File: config.mk
export PLATFORM = ihp-sg13g2
export DESIGN_NAME = biu_fetch_resp
export DESIGN_NICKNAME = d
export VERILOG_FILES = /design/src/rtl/biu_fetch_resp.sv
export SDC_FILE = /design/constraint.sdc
export NUM_CORES = 1
export LEC_CHECK = 0
export BUFFER_PORTS_ARGS = -buffer_cell sg13g2_buf_2
export CAP_MARGIN = 20
export CORE_ASPECT_RATIO = 1.25
export CORE_MARGIN = 25
export CORE_UTILIZATION = 47
export DETAILED_ROUTE_END_ITERATION = 8
export HOLD_SLACK_MARGIN = 0.08
export PLACE_DENSITY = 0.82
export SETUP_SLACK_MARGIN = 0.3
export SLEW_MARGIN = 15
export SYNTH_ARGS = -nofsm -noshare
export SYNTH_HDL_FRONTEND = slang
export SYNTH_SLANG_ARGS = --single-unit
File: constraint.sdc
create_clock -name clk -period 1.4 [get_ports clk]
set_input_delay 0.07 -clock clk [delete_from_list [all_inputs] [get_ports clk]]
set_output_delay 0.07 -clock clk [all_outputs]
set_load 0.05 [all_outputs]
File: src/rtl/biu_fetch_resp.sv
// Fetch-line responder: takes an IFU line request, reads the line from memory as
// 64-bit beats and streams them back as response packets, then briefly masks new requests.
`ifndef PA_SIZE
`define PA_SIZE 32
`endif
`ifndef PKT_BITS
`define PKT_BITS 103
`endif
`ifndef PKT_VLD
`define PKT_VLD 102
`endif
`ifndef PKT_SIZE
`define PKT_SIZE 101:100
`endif
`ifndef PKT_LAST
`define PKT_LAST 99
`endif
`ifndef PKT_TYPE
`define PKT_TYPE 98:96
`endif
`ifndef PKT_ADDR
`define PKT_ADDR 95:64
`endif
`ifndef PKT_DATA
`define PKT_DATA 63:0
`endif
`ifndef PKT_TYPE_FETCH
`define PKT_TYPE_FETCH 3'd1
`endif
`ifndef REQ_SZ_LINE
`define REQ_SZ_LINE 2'd3
`endif

module biu_fetch_resp #(
    parameter int LINE_BEATS = 2,
    parameter int HOLDOFF    = 2
) (
    input  logic                 clk,
    input  logic                 reset,
    input  logic [`PKT_BITS-1:0] ifu_req_pkt_xx,
    output logic [`PKT_BITS-1:0] biu_resp_pkt_xx,
    output logic                 mem_req_vld,
    input  logic                 mem_req_rdy,
    output logic [`PA_SIZE-1:0]  mem_req_addr,
    input  logic                 mem_rsp_vld,
    input  logic [63:0]          mem_rsp_data,
    output logic                 busy
);

    localparam int CW    = $clog2(LINE_BEATS) + 1;
    localparam int OFF_W = $clog2(LINE_BEATS) + 3;
    localparam int HW    = $clog2(HOLDOFF + 1);

    localparam logic [1:0] IDLE = 2'd0;
    localparam logic [1:0] FILL = 2'd1;
    localparam logic [1:0] HOLD = 2'd2;

    logic [1:0]           state_q, state_d;
    logic [`PA_SIZE-1:0]  line_q, line_d;
    logic [CW-1:0]        req_cnt_q, req_cnt_d;
    logic [CW-1:0]        rsp_cnt_q, rsp_cnt_d;
    logic [HW-1:0]        hold_cnt_q, hold_cnt_d;
    logic [CW-1:0]        gate_q, gate_d;
    logic [`PKT_BITS-1:0] resp_q, resp_d;

    logic req_take;
    logic rsp_take;
    logic last_sent;
    logic rsp_err;
    logic unused_req_bits;

    assign unused_req_bits = ^{ifu_req_pkt_xx[`PKT_LAST], ifu_req_pkt_xx[`PKT_DATA],
                               ifu_req_pkt_xx[OFF_W+63:64]};

    always_comb begin
        req_take = (state_q == IDLE) && ifu_req_pkt_xx[`PKT_VLD]
                   && (ifu_req_pkt_xx[`PKT_TYPE] == `PKT_TYPE_FETCH)
                   && (ifu_req_pkt_xx[`PKT_SIZE] == `REQ_SZ_LINE);
        rsp_take = (state_q == FILL) && mem_rsp_vld && (rsp_cnt_q < CW'(LINE_BEATS));
        // The LAST packet is on the bus for one cycle before FILL hands over to HOLD
        last_sent = resp_q[`PKT_VLD] && resp_q[`PKT_LAST];
        rsp_err = mem_rsp_vld && !rsp_take && (gate_q == '0);
        mem_req_vld  = (state_q == FILL) && (req_cnt_q < CW'(LINE_BEATS));
        mem_req_addr = line_q + (`PA_SIZE'(req_cnt_q) << 3);
        busy = (state_q != IDLE);
    end

    always_comb begin
        state_d    = state_q;
        line_d     = line_q;
        req_cnt_d  = req_cnt_q;
        rsp_cnt_d  = rsp_cnt_q;
        hold_cnt_d = hold_cnt_q;
        gate_d     = (gate_q != '0) ? gate_q - 1'b1 : gate_q;
        resp_d     = '0;

        case (state_q)
            IDLE: begin
                if (req_take) begin
                    state_d   = FILL;
                    line_d    = {ifu_req_pkt_xx[`PA_SIZE+63:OFF_W+64], OFF_W'(0)};
                    req_cnt_d = '0;
                    rsp_cnt_d = '0;
                end
            end
            FILL: begin
                if (mem_req_vld && mem_req_rdy)
                    req_cnt_d = req_cnt_q + 1'b1;
                if (rsp_take)
                    rsp_cnt_d = rsp_cnt_q + 1'b1;
                if (last_sent) begin
                    state_d    = HOLD;
                    hold_cnt_d = '0;
                end
            end
            HOLD: begin
                hold_cnt_d = hold_cnt_q + 1'b1;
                if (hold_cnt_q == HW'(HOLDOFF - 1))
                    state_d = IDLE;
            end
            default: state_d = IDLE;
        endcase

        if (rsp_take) begin
            resp_d[`PKT_VLD]  = 1'b1;
            resp_d[`PKT_TYPE] = `PKT_TYPE_FETCH;
            resp_d[`PKT_SIZE] = `REQ_SZ_LINE;
            resp_d[`PKT_ADDR] = line_q + (`PA_SIZE'(rsp_cnt_q) << 3);
            resp_d[`PKT_DATA] = mem_rsp_data;
            resp_d[`PKT_LAST] = (rsp_cnt_q == CW'(LINE_BEATS - 1));
        end
    end

    always_ff @(posedge clk) begin
        if (reset) begin
            state_q    <= IDLE;
            line_q     <= '0;
            req_cnt_q  <= '0;
            rsp_cnt_q  <= '0;
            hold_cnt_q <= '0;
            gate_q     <= CW'(LINE_BEATS);
            resp_q     <= '0;
        end else begin
            state_q    <= state_d;
            line_q     <= line_d;
            req_cnt_q  <= req_cnt_d;
            rsp_cnt_q  <= rsp_cnt_d;
            hold_cnt_q <= hold_cnt_d;
            gate_q     <= gate_d;
            resp_q     <= resp_d;
        end
    end

    assign biu_resp_pkt_xx = resp_q;

    // Stray read data is dropped; responses still in flight across a reset are expected
    assert property (@(posedge clk) disable iff (reset) !rsp_err)
        else $error("biu_fetch_resp: unexpected mem_rsp_vld dropped");

endmodule
## Word-level counts from Yosys, hierarchy flattened

Cells that the tools add are included.

| word-level totals | value |
|---|---|
| output and inout port bits | 137 |
| word-level logic and storage cells | 56 |
| flip-flop bits (word level) | 139 |

| operators by class | value |
|---|---|
| bitwise gates (word level) | 1 |
| $add $sub $neg | 5 |
| muxes and demuxes | 12 |
| eq/ne operators | 11 |
| magnitude comparators | 2 |
| reduce and logical (&&, ||, !) cells | 18 |

Operators by type and width:

| cell | count |
|---|---|
| 2-to-1 mux 103 bit | 1 |
| adder 32 x 5 -> 32 bit | 2 |
| 2-to-1 mux 2 bit | 7 |
| case mux 2 bit (2 select lines) | 3 |
| AND reduction 3 bit | 3 |
| logical AND 1 bit | 8 |
| != test 2 bit, second input constant | 4 |
| adder 2 x 1 -> 2 bit, second input constant | 3 |
| == test 2 x 1 -> 1 bit, second input constant | 3 |
| case mux 2 bit (3 select lines) | 1 |
| nonzero test 2 bit | 3 |
| == test 2 bit, second input constant | 2 |
| less-than comparator 2 bit, second input constant | 2 |
| AND reduction 2 bit | 2 |
| == test 3 x 1 -> 1 bit, second input constant | 1 |
| zero test 2 bit | 1 |
| != test 2 x 1 -> 1 bit, second input constant | 1 |
| OR reduction 2 bit | 1 |
| NOT 1 bit | 1 |

## Logic depth before layout (Yosys ltp)

Gate-level depths: netlist of run 1.

| depth | value |
|---|---|
| depth after elaboration | 6 |
| gate-level depth with buffers | 8 |

## Worst setup path before layout of run 1

OpenSTA, ideal clock, no wires.

| timing | value |
|---|---|
| path kind | register to output |
| from | register req_cnt_q[1] |
| to | output port mem_req_addr[31] |
| cell stages (with the launch flop) | 6 |
| path buffers | 1 |
| data arrival time | 1.320 ns |
| path slack | 0.010 ns |
| path through | dfrbpq_1 -> nand4_1 -> nor4_2 -> buf_8 -> nand4_1 -> xnor2_1 |

| between the ends | value |
|---|---|
| longest elaborated chain between the ends | 1 |

Ends and longest elaborated chain:

| element | line | RTL |
|---|---|---|
| start, declared | 60 | `logic [CW-1:0] req_cnt_q, req_cnt_d;` |
| start signal, assigned | 146 | `req_cnt_q <= req_cnt_d;` |
| adder 32 x 5 -> 32 bit | 84 | `` mem_req_addr = line_q + (`PA_SIZE'(req_cnt_q) << 3); `` |
| end, declared | 44 | `` output logic [`PA_SIZE-1:0] mem_req_addr, `` |

No other way between the ends.

## Worst setup path in the final report of run 1

| timing | value |
|---|---|
| from | register line_q[17] |
| to | output port mem_req_addr[26] |

| between the ends | value |
|---|---|
| longest elaborated chain between the ends | 1 |

Ends and longest elaborated chain:

| element | line | RTL |
|---|---|---|
| start, declared | 59 | `` logic [`PA_SIZE-1:0] line_q, line_d; `` |
| start signal, assigned | 145 | `line_q <= line_d;` |
| adder 32 x 5 -> 32 bit | 84 |  |

No other way between the ends.

==> key figures, run 1 <==
Status
  • Status: finished, violations left
  • Violations in the final reports: max-fanout violations, negative setup slack

Floorplanning
  • Core area: a little over 20000 um^2
  • Number of placed I/O pins: 308
  • Full die area: 38200 um^2
  • Count of inserted tapcells: 0
  • Chip Height: 212 um
  • Standard-cell rows: 42
  • Initial cell density of the core: 0.483
  • Horiz. Die Dim: around 180 um

Clock network
  • Maximum buffer depth of the clock tree: 3
  • Clock-pin slew reported for the worst setup and hold paths after clock tree synthesis: approximately 30 ps
  • CTS tree: built
  • TritonCTS Buffers: 49
  • TritonCTS sink count: 131
  • Root buffer cell: sg13g2_buf_8
  • Clk Latency, worst-skew pair: 390 ps
  • Deepest level of the CTS H-tree: 5

Worst setup path
  • Number of buffers and inverters on the critical path: 2
  • CP arrival: 1760 ps
  • Crit path kind: reg2out
  • FF-to-FF Start: line_q[4]$_SDFFE_PP0P_
  • Highest fanout seen on the critical path: 6
  • Number of cell instances on the worst register-to-register path: 7
  • Required time reported for the critical path endpoint: 1330 ps
  • Worst reg2reg endpoint: biu_resp_pkt_xx[95]$_SDFF_PP0_
  • Stages on the worst setup path: 6
  • Flop2flop setup slack: -30 ps
  • Chain of cells forming the critical path: and4_1 > and4_2 > buf_1 > nand4_1 > xnor2_1 > buf_8
  • Crit path max-delay family: simple AND/OR/NAND/NOR gates
  • Critical path startpoint category: register
  • Max stage delay on crit path: ~260 ps
  • CP endpoint kind: output pin
  • Critical path's slowest cell: sg13g2_and4_2

STA
  • Least-Margin Pin Slew: 233 ps
  • Hold violation count in the final report: 0
  • Post-route setup slack: -433 ps
  • Worst-case headroom to the max-slew limit: 0.907
  • Period minus WS final: 1830 ps
  • Share of the clock period used by the worst path after layout: 1.31
  • Post-route clock skew: between 20 and 25 ps
  • Final number of setup-violating endpoints: 26
  • Max-fanout violation count: 1
  • Number of slew-limit violations in the final report: 0
  • Maximum clock rate: between 0.5 and 0.6 GHz
  • Final setup TNS: -6190 ps
  • RSZ-0062 raised after global routing: true

Pwr
  • Share of power burned in the clock network: 0.481
  • Total internal power: between 8 and 9 mW
  • Part of the total power dissipated in combinational logic: 0.046
  • Leak Pwr: 396 nW
  • Fraction of power spent switching nets: 0.187
  • Power density relative to cell area: roughly 600 nW/um^2
  • Net Switching: 2.01 mW
  • Worst IR drop on VDD: approximately 9600 uV
  • Register share of total power: 0.473

Synth
  • Cell area after technology mapping: ~9900 um^2
  • Cell variety after synth: 29
  • Total of flip-flops plus latches after synthesis: between 100 and 150
  • Synth Warn #: 1
  • Sequential fraction of the synthesis area: 0.648
  • Post-synthesis area per instance: roughly 19 um^2
  • Number of instances in the synthesized netlist: approximately 500

Global routing
  • Antenna violations before repair: 0
  • Vias in the first global route: between 6000 and 7000
  • Global-route wire length before repair: 56200 um
  • Total overflow reported by the global router: 0
  • Largest net degree at the start of global routing: 17
  • Overall track demand over capacity in global routing: 0.139

Placement
  • IO Port Bufs: 230
  • Weighted congestion at the end of routability-driven global placement: between 0.5 and 0.6
  • DP Wirelength: 19900 um
  • Worst slack at placement: 60.9 ps

Cells and area
  • Post-layout util: 0.885
  • Most frequent cells in the layout: 230 x sg13g2_buf_2, 131 x sg13g2_tiehi, 111 x sg13g2_dfrbpq_1
  • Synthesis-to-layout area growth: 83.1%
  • Layout filler cell count: roughly 430
  • Antenna Diode Count: 0
  • Fraction of final layout cells sized beyond drive strength 1: 0.385
  • Leading cell type in the layout, fill and taps excluded: sg13g2_buf_2
  • Fin nets: 1285

Hold path
  • Worst hold path cell count: 4
  • Hold path startpoint: ifu_req_pkt_xx[102]
  • Worst Hold Endpoint: state_q[0]$_SDFFE_PP0P_
  • Type of the tightest min-delay check: in2reg

Drt
  • Number of DRC markers in iteration 0: just under 1000
  • Antenna Violating Nets Remaining: 0
  • WL final: 49500 um
  • Number of iterations in the first detailed-routing pass: 5
  • Via density per instance: around 6.3
  • Total number of vias: slightly above 7000
  • Routed len/inst: 44.3 um
  • Remaining design rule violation count: 0

Job
  • Number of max-cap violations: 0
[final cells by class]
cell class | instances | area, um^2 | area share
inverter | 20 | 122 | 0.00670
sequential | 131 | 6450 | 0.356
multi-input combinational | 316 | 3240 | 0.178
timing repair buffer | 457 | 5790 | 0.319
clock inverter | 3 | 16.3 | 0.000900
clock buffer | 51 | 1520 | 0.0837
tie | 139 | 1010 | 0.0556
[kinds of logic (layout without fill, tap and decap cells)]
group                     Yosys count  count (layout)  synth area share
other                               2             139           0.00146
muxes                               1               1           0.00183
xor gates and xnor gates           28              28            0.0410
AOI/OAI and AO/OA                  66              66            0.0613
buffers and inverters              63             531            0.0507
and+or+nand+nor                   221             221             0.196
DFF                               131             131             0.648
[tightest hold or removal path, delay by kind of cell]
kind,cells,cell delay (ps)
compound gates,1,130
buf+inv,1,60
simple gates,2,190
[routing by layer]
metal | wire, um | global-route usage
Metal3 | 18900 | 0.182
Metal2 | 22300 | 0.369
Metal4 | 8220 | 0.0277
Metal5 | 66 | 0
[synth_stat cells (all sizes together)]
library cell  instances  area [um^2]
a21o                  1         12.7
a21oi                54          490
a221oi                1         14.5
and2                 77          699
and3                  3         38.1
and4                  6         87.1
buf                  43          394
dfrbpq              131         6420
inv                  20          109
mux2                  1         18.1
nand2                70          508
nand2b                2         18.1
nand3                18          163
nand4                12          131
nor2                 18          131
nor2b                 3         27.2
nor3                  6         54.4
nor4                  4         65.3
o21ai                10         90.7
or2                   1         9.07
or3                   1         12.7
tiehi                 1         7.26
tielo                 1         7.26
xnor2                23          334
xor2                  5         72.6
[registers in the layout, indices dropped and copies added (netlist names)]
name             count
biu_resp_pkt_xx     95
line_q              28
req_cnt_q            2
state_q              2
rsp_cnt_q            2
hold_cnt_q           2
[through the flow]
stage / instances / power, mW / instance area (um^2) / hold WS, ps
2_1_floorplan: 649 / 5.24 / 10900 / 157
3_3_place_gp: 895 / 5.34 / 13100 / 220
3_5_place_dp: 895 / 5.34 / 13100 / 221
4_1_cts: 1074 / 10.3 / 17200 / 94.2
5_1_grt: 1117 / 10.9 / 18100 / 63.6
6_report: 1117 / 10.8 / 18100 / 103
[power by group through the flow]
stage / Combinational (mW) / Sequential, mW / Clock (mW)
5_1_grt: 0.513 / 5.09 / 5.30
3_3_place_gp: 0.208 / 5.13 / 0
6_report: 0.492 / 5.09 / 5.18
2_1_floorplan: 0.0981 / 5.14 / 0
4_1_cts: 0.401 / 5.09 / 4.83
3_5_place_dp: 0.211 / 5.13 / 0
[timing repair]
item	in CTS	in global routing
pin swaps	47	56
endpoints found under the hold margin	99	1
resized for setup	122	110
endpoints found under the setup margin	124	137
setup buffers	28	42
hold buffers	97	1
[worst max-delay path by stage]
stage	from	end	slack, ps
4_1_cts	line_q[11]$_SDFFE_PP0P_	mem_req_addr[20]	-180
2_1_floorplan	line_q[4]$_SDFFE_PP0P_	mem_req_addr[31]	50
3_3_place_gp	line_q[4]$_SDFFE_PP0P_	mem_req_addr[16]	90
6_report	line_q[17]$_SDFFE_PP0P_	mem_req_addr[26]	-430
5_1_grt	line_q[8]$_SDFFE_PP0P_	mem_req_addr[20]	-450
3_5_place_dp	line_q[4]$_SDFFE_PP0P_	mem_req_addr[20]	60
Power figures use the tool's default switching activity.
==> run 2, diff against run 1 <==
--- a/config.mk
+++ b/config.mk
@@ -14,7 +14,9 @@
 export HOLD_SLACK_MARGIN = 0.08
 export PLACE_DENSITY = 0.82
 export SETUP_SLACK_MARGIN = 0.3
+export SKIP_CTS_REPAIR_TIMING = 1
 export SLEW_MARGIN = 15
 export SYNTH_ARGS = -nofsm -noshare
 export SYNTH_HDL_FRONTEND = slang
 export SYNTH_SLANG_ARGS = --single-unit
+export TNS_END_PERCENT = 10
==> run 2 against run 1 <==
Effect of this change: the run still ends with max-fanout violations, negative setup slack unresolved; setup slack better by 50 ps; maximum frequency is 2.8% higher; combinational power is 11% lower; critical path type unchanged; critical endpoint is now mem_req_addr[30]; largest cell class unchanged.
==> key figures, run 2 (synthesis gave the netlist of run 1 again) <==
Clock network
  • Maximum buffer depth of the clock tree: 3
  • Clock-pin slew reported for the worst setup and hold paths after clock tree synthesis: around 30 ps
  • TritonCTS sink count: about 130
  • Deepest level of the CTS H-tree: 5
  • Clk Latency, worst-skew pair: approximately 370 ps
  • TritonCTS Buffers: 49
  • CTS tree: built
  • Root buffer cell: sg13g2_buf_8

STA
  • Share of the clock period used by the worst path after layout: 1.27
  • Least-Margin Pin Slew: between 300 and 400 ps
  • RSZ-0062 raised after global routing: true
  • Number of slew-limit violations in the final report: 0
  • Worst-case headroom to the max-slew limit: 0.877
  • Final number of setup-violating endpoints: 29
  • Post-route setup slack: -384 ps
  • Maximum clock rate: ~0.56 GHz
  • Max-fanout violation count: 1
  • Period minus WS final: roughly 1800 ps
  • Hold violation count in the final report: 0
  • Post-route clock skew: ~14 ps

Cells and area
  • Layout filler cell count: between 500 and 600
  • Antenna Diode Count: 0
  • Total area of sequential cells: roughly 6400 um^2
  • Post-route standard cell area excluding fillers: ~17000 um^2
  • Number of flip-flops in the largest register: 95
  • Leading cell type in the layout, fill and taps excluded: sg13g2_buf_2
  • Fin nets: ~1200
  • Fraction of final layout cells sized beyond drive strength 1: 0.310
  • Synthesis-to-layout area growth: 69.2%
  • Most frequent cells in the layout: 218 x sg13g2_buf_2, 131 x sg13g2_tiehi, 124 x sg13g2_dfrbpq_1
  • Area taken by multi-input logic gates: a little over 3000 um^2
  • Post-layout util: 0.818

Floorplanning
  • Standard-cell rows: 42
  • Chip Height: about 210 um
  • Horiz. Die Dim: about 180 um
  • Number of placed I/O pins: 308
  • Core area: just over 20000 um^2
  • Full die area: 38200 um^2
  • Initial cell density of the core: 0.483
  • Count of inserted tapcells: 0

Drt
  • Remaining design rule violation count: 0
  • Antenna Violating Nets Remaining: 0
  • Number of iterations in the first detailed-routing pass: 5
  • Number of DRC markers in iteration 0: 747
  • Total number of vias: between 6000 and 7000
  • Via density per instance: between 5 and 6
  • Routed len/inst: roughly 35 um
  • WL final: 37100 um

Global routing
  • Vias in the first global route: slightly below 5000
  • Antenna violations before repair: 0
  • Global-route wire length before repair: about 37000 um
  • Overall track demand over capacity in global routing: 0.0906
  • Total overflow reported by the global router: 0
  • Largest net degree at the start of global routing: 17

Hold path
  • Type of the tightest min-delay check: in2reg

Placement
  • IO Port Bufs: 230
  • Weighted congestion at the end of routability-driven global placement: between 0.5 and 0.6
  • Instance area after placement: between 10000 and 15000 um^2
  • DP Wirelength: between 20000 and 25000 um

Worst setup path
  • Crit path kind: reg2out
  • Highest fanout seen on the critical path: 5
  • CP endpoint kind: output pin
  • Flop2flop setup slack: -80 ps
  • Required time reported for the critical path endpoint: approximately 1300 ps
  • CP arrival: 1710 ps
  • Critical path startpoint category: register

Pwr
  • Worst IR drop on VDD: around 14000 uV
  • Leak Pwr: about 430 nW
  • Power density relative to cell area: roughly 620 nW/um^2

Job
  • Number of max-cap violations: 0

Status
  • Violations in the final reports: max-fanout violations, negative setup slack
  • Status: finished, violations left
[run 2: changes by cell type in the layout (fill, tap and decap cells not counted), moves of 13 or more]
cell	before	now
sg13g2_dfrbpq_1	111	124
sg13g2_buf_8	89	51
sg13g2_a21oi_2	22	2
sg13g2_dfrbpq_2	20	7
sg13g2_a21oi_1	32	52
[run 2: critical path: stages, from the launching register on]
cell             delay (ps)
sg13g2_dfrbpq_1         280
sg13g2_buf_1            170
sg13g2_nand4_1          150
sg13g2_nor4_1           280
sg13g2_nand3_1          190
sg13g2_xnor2_1          110
sg13g2_buf_4            160
[run 2: cell type report]
class,instances,share of cell area
clock buffer,51,0.0906
sequential,131,0.384
timing repair buffer,403,0.277
multi-input combinational,316,0.181
clock inverter,3,0.000974
inverter,20,0.00660
tie,139,0.0602
[run 2: metrics by stage]
step,setup slack [ps],TNS (ps),hold slack (ps),power (mW),instances
2_1_floorplan,48.1,0,157,5.24,649
3_3_place_gp,38.5,0,220,5.34,897
3_5_place_dp,-32.8,-32.8,221,5.34,897
4_1_cts,-418,-6310,-175,10.1,951
5_1_grt,-429,-8040,102,10.7,1063
6_report,-384,-5450,119,10.5,1063
[run 2: path summary, 6_finish.rpt]
| path | start | end | cells past startpoint |
|---|---|---|---|
| min reg2reg | line_q[9]$_SDFFE_PP0P_ | biu_resp_pkt_xx[73]$_SDFF_PP0_ | 1 |
| max reg2reg | line_q[6]$_SDFFE_PP0P_ | biu_resp_pkt_xx[95]$_SDFF_PP0_ | 6 |
| min | ifu_req_pkt_xx[96] | state_q[0]$_SDFFE_PP0P_ | 4 |
| max | line_q[24]$_SDFFE_PP0P_ | mem_req_addr[30] | 6 |
[run 2: routing by layer]
metal / vias up / GRT usage / routed length, um
Metal3: 434 / 0.126 / 13900
Metal1: 2721 / - / -
Metal4: 11 / 0.00537 / 3450
Metal2: 3043 / 0.244 / 19700
Metal5: - / 0 / 38
[run 2: power breakdown]
part	total, mW	switching, mW	internal (mW)
logic	0.438	0.199	0.239
clock network	4.94	1.53	3.41
registers	5.09	0.00571	5.09
total	10.5	1.74	8.73
==> run 3, diff against run 2 <==
--- a/config.mk
+++ b/config.mk
@@ -7,7 +7,7 @@
 export LEC_CHECK = 0
 export BUFFER_PORTS_ARGS = -buffer_cell sg13g2_buf_2
 export CAP_MARGIN = 20
-export CORE_ASPECT_RATIO = 1.25
+export CORE_ASPECT_RATIO = 0.6
 export CORE_MARGIN = 25
 export CORE_UTILIZATION = 47
 export DETAILED_ROUTE_END_ITERATION = 8
==> run 3 against run 2 <==
Effect of this change: largest cell class unchanged; setup slack better by 59 ps; via count is 5.7% lower; total power down 0.62%; sequential share of layout area fell by 0.79 points; wire length down 5.8%; critical endpoint is now mem_req_addr[31]; the run still ends with max-fanout violations, negative setup slack unresolved; count of clock-buffer cells in the layout stayed put; core utilization rose by 1.8 points; first-iteration DRC count decreased by 41%.
==> key figures, run 3 (synthesis gave the netlist of run 1 again) <==
Status
  • Status: finished, violations left
  • Violations in the final reports: max-fanout violations, negative setup slack

STA
  • Hold violation count in the final report: 0
  • Least-Margin Pin Slew: ~430 ps
  • Maximum clock rate: 0.580 GHz
  • Period minus WS final: 1720 ps
  • Max-fanout violation count: 1
  • Share of the clock period used by the worst path after layout: 1.23
  • Number of slew-limit violations in the final report: 0
  • RSZ-0062 raised after global routing: true
  • Worst-case headroom to the max-slew limit: 0.827
  • Post-route setup slack: -325 ps
  • Post-route clock skew: about 11 ps
  • Final number of setup-violating endpoints: 19

Drt
  • WL final: ~35000 um
  • Routed len/inst: about 33 um
  • Number of iterations in the first detailed-routing pass: 4
  • Number of DRC markers in iteration 0: approximately 440
  • Antenna Violating Nets Remaining: 0
  • Via density per instance: 5.48
  • Total number of vias: 5854
  • Remaining design rule violation count: 0

Clock network
  • TritonCTS Buffers: roughly 50
  • Root buffer cell: sg13g2_buf_8
  • CTS tree: built
  • Maximum buffer depth of the clock tree: 3
  • Deepest level of the CTS H-tree: 5
  • Clock-pin slew reported for the worst setup and hold paths after clock tree synthesis: ~30 ps
  • Clk Latency, worst-skew pair: 370 ps
  • TritonCTS sink count: 131

Global routing
  • Overall track demand over capacity in global routing: 0.0885
  • Antenna violations before repair: 0
  • Vias in the first global route: between 4000 and 5000
  • Global-route wire length before repair: 37500 um
  • Largest net degree at the start of global routing: 17
  • Total overflow reported by the global router: 0

Cells and area
  • Final non-filler cell total: roughly 1100
  • Leading cell type in the layout, fill and taps excluded: sg13g2_buf_2
  • Fraction of final layout cells sized beyond drive strength 1: 0.343
  • Synthesis-to-layout area growth: 72.7%
  • Fin nets: about 1200
  • Number of flip-flops in the largest register: 95
  • Antenna Diode Count: 0
  • Most frequent cells in the layout: 215 x sg13g2_buf_2, 131 x sg13g2_tiehi, 124 x sg13g2_dfrbpq_1

Worst setup path
  • Critical path startpoint category: register
  • Crit path max-delay family: simple AND/OR/NAND/NOR gates
  • Number of buffers and inverters on the critical path: 3
  • Flop2flop setup slack: about 160 ps
  • Crit path kind: reg2out
  • Chain of cells forming the critical path: nand4_1 > buf_4 > nor4_2 > buf_2 > nand4_1 > xnor2_1 > buf_4
  • Critical path's slowest cell: sg13g2_nor4_2
  • CP endpoint kind: output pin
  • Highest fanout seen on the critical path: 7
  • Max stage delay on crit path: around 210 ps
  • CP arrival: around 1700 ps
  • Required time reported for the critical path endpoint: approximately 1300 ps

Floorplanning
  • Horiz. Die Dim: roughly 240 um
  • Initial cell density of the core: 0.484
  • Full die area: between 30000 and 40000 um^2
  • Core area: 20500 um^2
  • Count of inserted tapcells: 0
  • Chip Height: around 160 um
  • Number of placed I/O pins: about 300
  • Standard-cell rows: 29

Placement
  • IO Port Bufs: 230
  • DP Wirelength: 21300 um
  • Number of cells after detailed placement: around 900
  • Weighted congestion at the end of routability-driven global placement: 0.575

Pwr
  • Leak Pwr: roughly 400 nW
  • Power density relative to cell area: ~610 nW/um^2
  • Final total power: about 10 mW
  • Worst IR drop on VDD: roughly 6600 uV

Hold path
  • Type of the tightest min-delay check: in2reg

Job
  • Number of max-cap violations: 0
==> run 3: changes by cell type in the layout (fill, tap and decap cells not counted), moves of 3 or more <==
cell / previous run / this run
sg13g2_buf_8: 51 / 61
sg13g2_buf_1: 51 / 48
sg13g2_a21oi_1: 52 / 36
sg13g2_a21oi_2: 2 / 18
sg13g2_nand2_1: 67 / 56
sg13g2_nand2_2: 3 / 14
sg13g2_buf_2: 218 / 215
==> run 3: tightest hold or removal path: stages <==
cell and delay [ps]:
sg13g2_buf_2 60, sg13g2_and4_1 90, sg13g2_a21oi_1 140, sg13g2_nor4_1 60
==> run 3: stage by stage <==
step	TNS, ps	utilization	worst slack [ps]	area (um^2)	hold WS [ps]
floorplan	0	-	48.1	10900	157
CTS	-5300	0.715	-341	14600	-177
detailed placement	0	0.640	33.0	13100	221
global route	-6310	0.836	-433	17100	103
finish	-4090	0.836	-325	17100	101
global placement	0	0.640	56.0	13100	220
==> run 3: power by group <==
part / switching (mW) / total, mW / internal, mW
registers: 0.00563 / 5.09 / 5.09
clock network: 1.47 / 4.88 / 3.40
logic: 0.194 / 0.438 / 0.244
total: 1.67 / 10.4 / 8.73
==> run 3: metal layers <==
layer	routed length, um	share of wire	track usage	vias up
Metal5	0	0	0	-
Metal1	-	-	-	2734
Metal2	19900	0.57	0.226	2847
Metal4	1860	0.053	0	0
Metal3	13200	0.38	0.137	273
==> run 3: path summary, 6_finish.rpt <==
kind                      startpoint                       to  cells after the start
max          line_q[13]$_SDFFE_PP0P_         mem_req_addr[31]                      7
min               ifu_req_pkt_xx[96]  state_q[0]$_SDFFE_PP0P_                      4
max reg2reg  state_q[0]$_SDFFE_PP0P_  line_q[15]$_SDFFE_PP0P_                      6
min reg2reg   line_q[9]$_SDFFE_PP0P_   line_q[9]$_SDFFE_PP0P_                      2
==> run 3: area by class of cell <==
class / instances / area, um^2
Sequential cell: 131 / 6430
Timing Repair Buffer: 408 / 4850
Fill cell: 651 / 3350
Multi-Input combinational cell: 316 / 3170
Clock buffer: 51 / 1520
Tie cell: 139 / 1010
Inverter: 20 / 122
Clock inverter: 3 / 16.3
